$ cat src/rtl/bt_dir_rx.sv
// bt_dir_rx: UART 8N1 receiver decoding HC-05 command bytes into a held one-hot direction and a pause flag.
// Optional macro BT_CASE_FOLD_EN makes lowercase command letters decode like uppercase.
module bt_dir_rx #(
    parameter int CLK_HZ  = 100_000_000,
    parameter int BAUD    = 9600,
    parameter int HOLD_MS = 100
) (
    input  logic       clk,
    input  logic       rst,
    input  logic       rxd,
    output logic [3:0] dir,
    output logic       ena,
    output logic [7:0] rx_byte,
    output logic       byte_valid,
    output logic       frame_err
);
    localparam int DIV      = CLK_HZ / BAUD;
    localparam int HOLD_CYC = CLK_HZ / 1000 * HOLD_MS;
    localparam int CW       = $clog2(DIV + 1);
    localparam int HW       = $clog2(HOLD_CYC + 1);

    typedef enum logic [2:0] {IDLE, START, DATA, STOP, WAIT_IDLE} state_t;

    state_t        state_q, state_d;
    logic          meta_q, rxs_q;
    logic [CW-1:0] cnt_q, cnt_d;
    logic [2:0]    bit_q, bit_d;
    logic [7:0]    sh_q, sh_d, rx_byte_q, rx_byte_d, cmd;
    logic          byte_valid_q, byte_valid_d, frame_err_q, frame_err_d;
    logic [3:0]    dir_q, dir_d, new_dir;
    logic          ena_q, ena_d;
    logic [HW-1:0] hold_q, hold_d;
    logic          tick;

    always_ff @(posedge clk or posedge rst) begin
        if (rst) begin
            state_q      <= IDLE;
            meta_q       <= 1'b1;
            rxs_q        <= 1'b1;
            cnt_q        <= '0;
            bit_q        <= '0;
            sh_q         <= '0;
            rx_byte_q    <= '0;
            byte_valid_q <= 1'b0;
            frame_err_q  <= 1'b0;
            dir_q        <= '0;
            ena_q        <= 1'b0;
            hold_q       <= '0;
        end else begin
            state_q      <= state_d;
            meta_q       <= rxd;
            rxs_q        <= meta_q;
            cnt_q        <= cnt_d;
            bit_q        <= bit_d;
            sh_q         <= sh_d;
            rx_byte_q    <= rx_byte_d;
            byte_valid_q <= byte_valid_d;
            frame_err_q  <= frame_err_d;
            dir_q        <= dir_d;
            ena_q        <= ena_d;
            hold_q       <= hold_d;
        end
    end

`ifdef BT_CASE_FOLD_EN
    // Clearing bit 5 maps exactly the six lowercase commands onto their uppercase codes.
    assign cmd = sh_q & 8'hDF;
`else
    assign cmd = sh_q;
`endif

    assign tick    = cnt_q == '0;
    assign new_dir = (cmd == 8'h4C) ? 4'b1000 :
                     (cmd == 8'h52) ? 4'b0001 :
                     (cmd == 8'h55) ? 4'b0100 :
                     (cmd == 8'h44) ? 4'b0010 : 4'b0000;

    always_comb begin
        state_d      = state_q;
        cnt_d        = tick ? cnt_q : cnt_q - CW'(1);
        bit_d        = bit_q;
        sh_d         = sh_q;
        rx_byte_d    = rx_byte_q;
        byte_valid_d = 1'b0;
        frame_err_d  = 1'b0;
        dir_d        = dir_q;
        ena_d        = ena_q;
        hold_d       = hold_q;
        if (dir_q != '0) begin
            if (hold_q == '0) dir_d = '0;
            else hold_d = hold_q - HW'(1);
        end
        // A decoded byte below overrides the timer update, so a reload beats a same-cycle expiry.
        case (state_q)
            IDLE: if (!rxs_q) begin
                state_d = START;
                cnt_d   = CW'(DIV / 2 - 1);
            end
            START: if (tick) begin
                state_d = rxs_q ? IDLE : DATA;
                cnt_d   = CW'(DIV - 1);
                bit_d   = '0;
            end
            DATA: if (tick) begin
                sh_d    = {rxs_q, sh_q[7:1]};
                cnt_d   = CW'(DIV - 1);
                bit_d   = bit_q + 3'(1);
                state_d = (bit_q == 3'd7) ? STOP : DATA;
            end
            STOP: if (tick) begin
                state_d = rxs_q ? IDLE : WAIT_IDLE;
                frame_err_d = !rxs_q;
                if (rxs_q) begin
                    rx_byte_d    = sh_q;
                    byte_valid_d = 1'b1;
                    if (new_dir != '0) begin
                        dir_d  = new_dir;
                        hold_d = HW'(HOLD_CYC - 1);
                    end else if (cmd == 8'h53) begin
                        dir_d  = '0;
                        hold_d = '0;
                    end else if (cmd == 8'h50) begin
                        ena_d = !ena_q;
                    end
                end
            end
            WAIT_IDLE: if (rxs_q) state_d = IDLE;
            default: state_d = IDLE;
        endcase
    end

    assign dir        = dir_q;
    assign ena        = ena_q;
    assign rx_byte    = rx_byte_q;
    assign byte_valid = byte_valid_q;
    assign frame_err  = frame_err_q;
endmodule

$ cat config.mk
export PLATFORM = ihp-sg13g2
export DESIGN_NAME = bt_dir_rx
export DESIGN_NICKNAME = d
export VERILOG_FILES = /design/src/rtl/bt_dir_rx.sv
export SDC_FILE = /design/constraint.sdc
export NUM_CORES = 1
export LEC_CHECK = 0
export BUFFER_PORTS_ARGS = -buffer_cell sg13g2_buf_1
export CAP_MARGIN = 20
export CORE_ASPECT_RATIO = 0.75
export CORE_MARGIN = 25
export CORE_UTILIZATION = 39
export CTS_CLUSTER_DIAMETER = 30
export CTS_CLUSTER_SIZE = 7
export DETAILED_ROUTE_END_ITERATION = 8
export PLACE_DENSITY = 0.54
export SYNTH_ARGS = -nofsm -noshare
export SYNTH_HDL_FRONTEND = slang
export SYNTH_SLANG_ARGS = --single-unit
$ cat constraint.sdc
create_clock -name clk -period 3 [get_ports clk]
set_input_delay 0.3 -clock clk [delete_from_list [all_inputs] [get_ports clk]]
set_output_delay 0.3 -clock clk [all_outputs]
set_load 0.005 [all_outputs]
# Word level (Yosys, flattened, before mapping)

Index checks and enable logic that the tools add are counted.
W data, S select, Z words.

Bits in registers: 69
Input bits: 3
Output and inout port bits: 15
Word-level logic and storage cells: 86

Add/subtract/negate cells: 3
Equal/unequal tests: 16
Mux-type cells: 39
Bitwise logic cells: 2
Reductions and logical operators: 14

Operators by type and width:

| kind                    | number |
|---|---|
| $mux W24                | 7 |
| $eq A8 B7 Y1 const B    | 6 |
| $mux W14                | 3 |
| $mux W4                 | 8 |
| $mux W3                 | 10 |
| $pmux W14 S2            | 1 |
| $logic_not A24 Y1       | 1 |
| $sub A24 B1 Y24 const B | 1 |
| $pmux W3 S5             | 1 |
| $logic_not A14 Y1       | 1 |
| $sub A14 B1 Y14 const B | 1 |
| $ne A2 B2 Y1 const B    | 5 |
| $reduce_bool A4 Y1      | 2 |
| $eq A3 B2 Y1 const B    | 2 |
| $eq A3 B3 Y1 const B    | 2 |
| $mux W1                 | 6 |
| $pmux W3 S2             | 1 |
| $reduce_and A3 Y1       | 2 |
| $reduce_and A6 Y1       | 1 |
| $reduce_and A5 Y1       | 1 |
| $mux W2                 | 2 |
| $add A3 B1 Y3 const B   | 1 |
| $eq A3 B1 Y1 const B    | 1 |
| $logic_not A3 Y1        | 1 |
| 5 further kinds         | 7 |

# Depth between registers and ports, before layout

Gate-level depths: netlist of run 1.

Depth after elaboration: 10
Mapped depth: 8

# Worst setup path before layout of run 1

Ideal clock, no wire load.

Path type: reg-to-reg
Start: reg hold_q[9]
End: reg hold_q[10]
Setup time: 119 ps
Arrival time: 1282 ps
Data required time: 2881 ps
Path slack: 1599 ps
Stages on the path, launching flop included: 8
Path buffers: 2
Clock period less this slack: 1401 ps
Cell sequence: dfrbpq_1 -> or4_1 -> buf_4 -> or4_1 -> buf_4 -> nor4_2 -> o21ai_1 -> a21o_1

Word-level cells in the longest chain between the ends: 8
Elaborated cells on any way between the ends: 9

RTL lines:

| element                                                     | line   | text |
|---|---|---|
| start: declaration                                          | 32     | `logic [HW-1:0] hold_q, hold_d;` |
| start signal: assignment                                    | 61     | `hold_q <= hold_d;` |
| $sub A24 B1 Y24 / $logic_not A24 Y1 (equally long branches) | 91, 90 |  |
| $mux W24 (*)                                                | 90     | `if (hold_q == '0) dir_d = '0;` |
| $mux W24 (*)                                                | 89     | `if (dir_q != '0) begin` |
| $mux W24                                                    | 119    | `end else if (cmd == 8'h53) begin` |
| $mux W24                                                    | 116    | `if (new_dir != '0) begin` |
| $mux W24                                                    | 113    | `if (rxs_q) begin` |
| $mux W24                                                    | 110    | `STOP: if (tick) begin` |
| $mux W24 (*)                                                | 94     | `case (state_q)` |
| net hold_d[10]                                              | 32     |  |

The timed path passes the listed nets; every way through them passes the cells marked *.
A chain may end at the register's enable or synchronous reset.

# Worst setup path after layout of run 1

Start: reg cnt_q[6]
End: reg rx_byte_q[3] (netlist: rx_byte[3])

Word-level cells in the longest chain between the ends: 2

RTL lines:

| element                     | line | text |
|---|---|---|
| start: declaration          | 26   | `logic [CW-1:0] cnt_q, cnt_d;` |
| start signal: assignment    | 53   | `cnt_q <= cnt_d;` |
| $logic_not A14 Y1           | 72   | `assign tick = cnt_q == '0;` |
| $reduce_and A3 Y1 (no line) | n/a  |  |
| end signal: assignment      | 56   | `rx_byte_q <= rx_byte_d;` |
| end: declaration            | 28   | `logic [7:0] sh_q, sh_d, rx_byte_q, rx_byte_d, cmd;` |

Every way passes these cells.

==> results of run 1 <==
-- metrics by stage --
| stage | instances | hold slack, ns | setup slack [ns] | total power [W] |
|---|---|---|---|---|
| after floorplan | 336 | 0.184 | 1.29 | 0.00153 |
| after global placement | 361 | 0.185 | 1.35 | 0.00156 |
| after detailed placement | 361 | 0.184 | 1.35 | 0.00156 |
| after CTS | 389 | 0.0836 | 1.32 | 0.00272 |
| after global routing | 389 | 0.0937 | 1.12 | 0.00279 |
| final | 389 | 0.109 | 1.33 | 0.00270 |
-- worst paths after layout --
kind	startpoint	end	slack, ns	cells past startpoint
max	cnt_q[6]$_DFF_PP0_	rx_byte[3]$_DFFE_PP0P_	1.33	5
min	rxd	meta_q$_DFF_PP1_	0.11	2
max reg2reg	cnt_q[6]$_DFF_PP0_	rx_byte[3]$_DFFE_PP0P_	1.33	5
min reg2reg	meta_q$_DFF_PP1_	rxs_q$_DFF_PP1_	0.19	0
max in group asynchronous	rst	cmd[1]$_DFFE_PP0P_	1.89	5
min in group asynchronous	rst	cnt_q[8]$_DFF_PP0_	0.36	2
-- power breakdown --
part	total, W	internal (W)	switching, W
clock network	0.00115	0.000808	0.000338
logic	0.000141	0.0000699	0.0000706
registers	0.00141	0.00136	0.0000536
-- registers in the layout (all words and copies together), names as in the netlist, 3 cells and up --
name and count:
dir 4, rx_byte 8, cmd 8, bit_q 3
cnt_q 14, hold_q 24, state_q 3
-- final cells by class --
| class | instances | share of cell area (%) |
|---|---|---|
| sequential | 69 | 47.3 |
| multi-input combinational | 245 | 36.8 |
| timing repair buffer | 39 | 3.99 |
| inverter | 8 | 0.609 |
| clock buffer | 17 | 10.5 |
| clock inverter | 11 | 0.838 |
-- per-layer routing --
metal   GRT usage [%]  part of all wire [%]
Metal5              0                     0
Metal4              0                  0.40
Metal3           8.94                    51
Metal2           10.5                    48
-- layout by cell type, fill, tap and decap left out, types with 2 or more instances in the layout --
| master | instances |
|---|---|
| xor2_1 | 5 |
| nor2_1 | 25 |
| nor4_1 | 10 |
| or2_1 | 5 |
| xnor2_1 | 4 |
| and2_1 | 10 |
| nand2b_1 | 9 |
| buf_1 | 38 |
| mux2_1 | 18 |
| and3_1 | 3 |
| nor4_2 | 4 |
| dfrbpq_1 | 69 |
| inv_1 | 19 |
| or3_2 | 3 |
| nand4_1 | 7 |
| buf_16 | 16 |
| or4_1 | 8 |
| nand3b_1 | 3 |
| a21oi_2 | 2 |
| o21ai_1 | 46 |
| a22oi_1 | 4 |
| or3_1 | 7 |
| nor2b_1 | 7 |
| and4_1 | 2 |
| nand2_1 | 16 |
| a21o_1 | 10 |
| nor3_1 | 6 |
| a21oi_1 | 20 |
| nand3_1 | 9 |
-- cell families after synthesis --
group,count (synthesis)
XOR/XNOR,9
AO/OA/AOI/OAI,83
flip-flops,69
buffers and inverters,22
multiplexers,18
AND/OR/NAND/NOR,135
==> metrics.txt, run 1 <==
starting density of the core=40.4%; Rows=28; CTS Hold Bufs=0; max-slew violations=0; GP Congestion=0.463; largest family of logic cells by synthesized area=simple AND/OR/NAND/NOR gates; top post-synthesis cells by area=dfrbpq_1 55%, o21ai_1 6.8%, mux2_1 5.3%; fin crit share=55.7%; worst-path cell chain=nor4_1, nand4_1, nor3_1, buf_1, mux2_1; Pwr Density=378 mW/mm^2; CTS root buf=buf_8; placed inst area=0.00634 sq mm; die area=0.0311 sq mm; simple-gate portion of the synthesized area=22.0%; Vias/cell=6.59; failing checks=fanout limit; Metal4 WL post-DR=42 um; unrepaired setup endpoints after global routing=false; Net Count, Synth=339; clk_skew=0.00504 ns; fin util=46.7%; worst skew pair latency=0.30 ns; Buf/Inv on CP=1; endpoints failing setup=0; run status=finished with violations; Detail Route Antenna Nets=0; Post-CTS Setup Bufs=0; Routed Metal2 length=5.03 mm; share of cells above drive strength 1=7.20%; count of cells resized by post-cts repair=0; post-DP HPWL=7.48 mm; xor and xnor area share after synthesis=2.11%; Max-slew headroom=86.1%; mux contribution to synthesized area=5.28%; Congestion Overflow GR=0; worst min-delay path category=input pin to flop; # diodes=0; arrival time worst endpoint=1.85 ns; Wirelength per Cell=26.8 um; # H-tree levels=4; final net count=383; Worst setup SP type=flop; warning count from the yosys run=1; initial antenna violation count=0; compound-cell area share of the yosys netlist=13.2%; critical path peak fanout=8; initial drt markers=118; syn avg cell area=18.4 sq um; Design Area, Final=0.00715 sq mm; DRT Wirelength=10.4 mm; slowest stage cell, crit path=nor4_1; Worst VDD drop=3550 uV; synthesis-to-layout area growth=15.6%; Most used DFF post-synth=dfrbpq_1; critical path class=flop to flop; Total GRT Usage=4.83%; CTS clock-pin slew for the worst setup and hold paths=0.03 ns; port bufs=17; area leader, netlist=dfrbpq_1; CTS tree=done; family with the most delay on the worst path=simple AND/OR/NAND/NOR gates; Worst Setup End Kind=flop; core area=0.0153 sq mm; clk sinks=69; top post-synthesis cells by count=69 x dfrbpq_1, 46 x o21ai_1, 25 x nor2_1; critical path required time=3.18 ns; LEAKAGE=553 nW; drt drc=0; post-route setup TNS=0 ns; Tmin final=1.67 ns; library cells used by synthesis=32; top-count cell post-synth=dfrbpq_1; fillers=892; vias in the first global route=2759; die width=195 um; Multi-input gate area=0.00263 sq mm; register area share after synthesis=54.7%; DR pass1 iterations=4; Max Clock Freq=598 MHz; Netlist Area Pre-Place=0.00618 sq mm; via count=2564; Clock Path Buffers=2; TritonCTS buffer count=17; Die Y=159 um; largest net degree at the start of global routing=17; crit-path max cell delay=0.31 ns; first-pass GRT wire length=17.3 mm; Well-Tap Cells=0; sequential cell area=0.00338 sq mm; I/O pin cnt=18; register bit total from synthesis=69; max_cap viols=0; Synth top area share=54.7%; Synth Instances=336; Slew @ Worst Pin=0.347 ns; Fin. Hold Viols=0; max-fanout violation count=1; Metal3 routed WL=5.36 mm
No activity file was read; power rests on OpenSTA's default activity.
==> inputs of run 2 (changes only) <==
Clock period 3 ns to 1.69 ns, I/O delays scaled along.
==> metrics.txt, run 2 (synthesis results as in run 1) <==
worst-path cell chain=or4_1, or4_1, nor4_2, buf_1, o21ai_1, a21o_1; run status=finished with violations; die width=195 um (unchanged); starting density of the core=40.4% (unchanged); critical path class=flop to flop; Slew @ Worst Pin=0.370 ns (+0.0225 ns); crit-path most repeated cell=or4_1; share of cells above drive strength 1=7.67% (+0.48 points); Clock Path Buffers=2 (unchanged); die area=0.0311 sq mm (unchanged); TritonCTS buffer count=17 (unchanged); Largest regs=hold_q x24, cnt_q x14; # diodes=0 (unchanged); CTS Hold Bufs=1 (+1); Max Clock Freq=655 MHz (+9.5%); Tmin final=1.53 ns (-0.145 ns); Detail Route Antenna Nets=0 (unchanged); max FFs per register=24 (unchanged); failing checks=fanout limit; most common cell after layout, fill and taps aside=dfrbpq_1; R2R depth=6 (+1); # H-tree levels=4 (unchanged); largest net degree at the start of global routing=17 (unchanged); Worst Setup End Kind=flop; vias in the first global route=2822 (+2.3%); CTS clock-pin slew for the worst setup and hold paths=0.03 ns (about the same); post-route setup TNS=0 ns (unchanged); clk_skew=0.00642 ns (+0.00138 ns); core area=0.0153 sq mm (unchanged); Well-Tap Cells=0 (unchanged); Die Y=159 um (unchanged); Worst setup SP type=flop; grt Metal3 use=8.97% (+0.033 points); slowest stage cell, crit path=or4_1; max_cap viols=0 (unchanged); worst min-delay path category=input pin to async pin; synthesis-to-layout area growth=18.1%; Worst VDD drop=3860 uV (+8.9%); largest reg by FF count=hold_q; Rows=28 (unchanged); fin util=47.7% (+1.0 points); CTS tree=done; Wirelength per Cell=26.9 um (+0.29%); worst skew pair latency=0.29 ns (about the same); max-fanout violation count=1 (unchanged); Fin. Hold Viols=0 (unchanged); clk sinks=69 (unchanged); unrepaired setup endpoints after global routing=false; fin crit share=90.4% (+35 points); count of cells resized by post-cts repair=0 (unchanged); first-pass GRT wire length=17.7 mm (+2.0%); DRT Wirelength=10.9 mm (+4.2%); crit-path max cell delay=0.29 ns (-0.02 ns); Pwr Density=658 mW/mm^2 (+74%); Metal4 usage=0% (unchanged); Congestion Overflow GR=0 (unchanged); post-DP HPWL=7.83 mm (+4.7%); Max-slew headroom=85.2% (-0.90 points); critical path required time=1.87 ns (-1.31 ns); final net count=398 (+3.9%); LEAKAGE=545 nW (-1.4%); drt drc=0 (unchanged); most used routing layer=Metal2; flop2flop setup slack=0.16 ns (-1.17 ns); endpoints failing setup=0 (unchanged); arrival time worst endpoint=1.71 ns (-0.14 ns); initial drt markers=163 (+38%); critical path peak fanout=8 (unchanged); Post-CTS Setup Bufs=0 (unchanged); most frequent cells in the layout=69 x dfrbpq_1, 49 x buf_1, 46 x o21ai_1, 25 x nor2_1, 20 x a21oi_1; initial antenna violation count=0 (unchanged); Total GRT Usage=4.94% (+0.11 points); CTS root buf=buf_8; I/O pin cnt=18 (unchanged); GRT Metal2 Usage=11.0% (+0.46 points); DR pass1 iterations=4 (unchanged); Vias/cell=6.63 (+0.57%); via count=2678 (+4.4%); overall power=0.00480 W (+78%); port bufs=17 (unchanged); R2R Path Start=hold_q[9]$_DFF_PP0_; max-slew violations=0 (unchanged); GP Congestion=0.463 (-0.13%); fillers=879 (-1.5%); r2r endpoint=hold_q[3]$_DFF_PP0_
run 2: cell types whose count changed in the layout (fill, tap and decap cells not counted):
cell,previous run,this run
buf_1,38,49
buf_2,1,2
buf_8,1,3
dlygate4sd3_1,0,1
run 2: through the flow:
stage | hold WS [ns] | std cells | cell area (sq um) | setup WS, ns
after global placement | 0.188 | 375 | 6470 | 0.200
after detailed placement | 0.188 | 375 | 6470 | 0.180
after global routing | 0.198 | 404 | 7300 | 0.0385
after CTS | 0.181 | 404 | 7300 | 0.160
after floorplan | 0.184 | 336 | 6180 | 0.109
final | 0.175 | 404 | 7300 | 0.163
run 2: worst max-delay path by stage:
stage	start	endpoint	slack, ns	cells after the start
finish	hold_q[9]$_DFF_PP0_	hold_q[3]$_DFF_PP0_	0.16	6
global route	hold_q[9]$_DFF_PP0_	hold_q[6]$_DFF_PP0_	0.04	6
CTS	hold_q[9]$_DFF_PP0_	hold_q[10]$_DFF_PP0_	0.16	6
detailed placement	hold_q[9]$_DFF_PP0_	hold_q[10]$_DFF_PP0_	0.18	6
global placement	hold_q[9]$_DFF_PP0_	hold_q[10]$_DFF_PP0_	0.20	6
floorplan	rst	bit_q[0]$_DFFE_PP0P_	0.11	1
run 2: report_power, final:
part | internal (W) | switching [W] | total, W
Combinational | 0.000134 | 0.000134 | 0.000268
Sequential | 0.00242 | 0.0000980 | 0.00251
Clock | 0.00143 | 0.000583 | 0.00202
Total | 0.00398 | 0.000816 | 0.00480
run 2: routing by layer:
layer	wire (um)	up-vias	share of wire, %
Metal5	4	-	0.037
Metal4	167	2	1.5
Metal3	5630	34	52
Metal2	5070	1244	47
Metal1	-	1398	-
run 2: critical path: cells and delay by family (launching register included):
family | cells | cell delay [ns]
AOI/OAI and AO/OA | 2 | 0.25
and+or+nand+nor | 3 | 0.71
buffers and inverters | 1 | 0.23
DFF | 1 | 0.22
run 2: final cells by class:
class                           instances  area (sq um)  share of cell area (%)
Sequential cell                        69          3380                    46.3
Multi-Input combinational cell        245          2630                    36.0
Clock buffer                           17           749                    10.3
Timing Repair Buffer                   54           437                    5.99
Clock inverter                         11          59.9                   0.820
Inverter                                8          43.5                   0.597
==> inputs of run 3 (changes only) <==
Settings changed: HOLD_SLACK_MARGIN set to 0.15, REMOVE_ABC_BUFFERS set to 1.
Clock period 1.69 ns to 2 ns, I/O delays scaled along.
==> metrics.txt, run 3 (synthesis results as in run 1) <==
drt drc=0 (unchanged); Largest regs=hold_q x24, cnt_q x14; critical path class=flop to flop; LEAKAGE=552 nW (+1.2%); Post-CTS Setup Bufs=0 (unchanged); Routed Metal2 length=5.20 mm (+2.7%); CTS tree=done; post-DP HPWL=7.63 mm (-2.6%); Metal4 usage=0% (unchanged); arrival time worst endpoint=1.81 ns (+0.10 ns); max FFs per register=24 (unchanged); run status=finished with violations; port bufs=17 (unchanged); most common cell after layout, fill and taps aside=dfrbpq_1; Wirelength per Cell=25.9 um (-3.8%); via count=2575 (-3.8%); GRT Metal2 Usage=10.8% (-0.21 points); max-slew violations=0 (unchanged); Design Area, Final=0.00722 sq mm (-1.1%); sequential cell area=0.00338 sq mm (unchanged); starting density of the core=40.4% (unchanged); Tmin final=1.63 ns (+0.102 ns); CTS clock-pin slew for the worst setup and hold paths=0.03 ns (about the same); DRT Wirelength=10.3 mm (-5.5%); clk sinks=69 (unchanged); DP Cell Count=368 (-1.9%); # diodes=0 (unchanged); critical path peak fanout=7 (-1); Worst setup SP type=flop; Max-slew headroom=84.9% (-0.32 points); overall power=0.00405 W (-16%); Well-Tap Cells=0 (unchanged); worst skew pair latency=0.30 ns (about the same); worst min-delay path category=flop to flop; most used routing layer=Metal2; vias in the first global route=2800 (-0.78%); fillers=871 (-0.91%); Total GRT Usage=4.72% (-0.22 points); max_cap viols=0 (unchanged); largest reg by FF count=hold_q; Detail Route Antenna Nets=0 (unchanged); Worst VDD drop=10800 uV (+180%); I/O pin cnt=18 (unchanged); endpoints failing setup=0 (unchanged); Metal3 routed WL=5.00 mm (-11%); synthesis-to-layout area growth=16.8%; share of cells above drive strength 1=7.56% (-0.12 points); most frequent cells in the layout=69 x dfrbpq_1, 46 x o21ai_1, 43 x buf_1, 25 x nor2_1, 20 x a21oi_1; Worst Setup End Kind=flop; Congestion Overflow GR=0 (unchanged); final net count=391 (-1.8%); largest net degree at the start of global routing=17 (unchanged); Pwr Density=561 mW/mm^2 (-15%); fin crit share=81.5% (-8.9 points); die area=0.0311 sq mm (unchanged); placed inst area=0.00639 sq mm (-1.3%); final non-filler cell total=397 (-1.7%); grt Metal3 use=8.35% (-0.62 points); # H-tree levels=4 (unchanged); GP Congestion=0.459 (-0.69%); initial antenna violation count=0 (unchanged); TritonCTS buffer count=17 (unchanged); Metal4 WL post-DR=65 um (-61%); Vias/cell=6.49 (-2.2%); post-route setup TNS=0 ns (unchanged); core area=0.0153 sq mm (unchanged); Rows=28 (unchanged); Multi-input gate area=0.00263 sq mm (unchanged); unrepaired setup endpoints after global routing=false; failing checks=fanout limit; Die Y=159 um (unchanged); Max Clock Freq=614 MHz (-6.3%); DR pass1 iterations=4 (unchanged); WHS=0.189 ns (+0.0138 ns); critical path required time=2.18 ns (+0.31 ns); Fin. Hold Viols=0 (unchanged); initial drt markers=163 (unchanged); Clock Path Buffers=2 (unchanged); first-pass GRT wire length=17.0 mm (-3.8%); clk_skew=0.0145 ns (+0.00813 ns); CTS root buf=buf_8; max-fanout violation count=1 (unchanged); die width=195 um (unchanged); Slew @ Worst Pin=0.378 ns (+0.00792 ns)
[run 3: changes by cell type in the layout (fill, tap and decap cells not counted), sizes merged]
cell  before  now
buf       70   63
[run 3: layout make-up]
cell class	count	share of cell area [%]
sequential	69	46.8
timing repair buffer	47	4.93
multi-input combinational	245	36.4
clock buffer	17	10.4
clock inverter	11	0.830
inverter	8	0.603
[run 3: power breakdown]
group          total (W)  internal (W)  switching [W]
clock network    0.00171       0.00121       0.000493
logic           0.000220      0.000108       0.000111
registers        0.00212       0.00204      0.0000801
total            0.00405       0.00336       0.000684
[run 3: per-layer routing]
metal	vias to the layer above	share of wire (%)
Metal5	-	0
Metal4	0	0.63
Metal3	12	49
Metal2	1180	51
Metal1	1383	-
[run 3: timing repair]
item	CTS	global route
hold buffers	1	0
resized for setup	0	0
hold endpoints to repair	1	0
[run 3: final timing paths]
check	startpoint	end	slack, ns	depth (start not counted)
setup reg to reg	cnt_q[6]$_DFF_PP0_	hold_q[19]$_DFF_PP0_	0.37	6
max in group asynchronous	rst	hold_q[15]$_DFF_PP0_	1.26	4
setup / recovery	cnt_q[6]$_DFF_PP0_	hold_q[19]$_DFF_PP0_	0.37	6
hold / removal	meta_q$_DFF_PP1_	rxs_q$_DFF_PP1_	0.19	0
min in group asynchronous	rst	rxs_q$_DFF_PP1_	0.31	3
hold reg to reg	meta_q$_DFF_PP1_	rxs_q$_DFF_PP1_	0.19	0
[run 3: stage by stage]
step                worst slack (ns)  utilization, %
finish                         0.370            47.2
global route                   0.188            47.2
CTS                            0.384            47.2
detailed placement             0.367            41.8
global placement               0.445            41.8
floorplan                      0.248               -
[run 3: worst max-delay path, stage by stage (launching register included)]
cell and delay (ns):
dfrbpq_1 0.21, nor4_1 0.36, and4_1 0.29, and2_1 0.16, and2_1 0.20, buf_1 0.21, o21ai_1 0.09
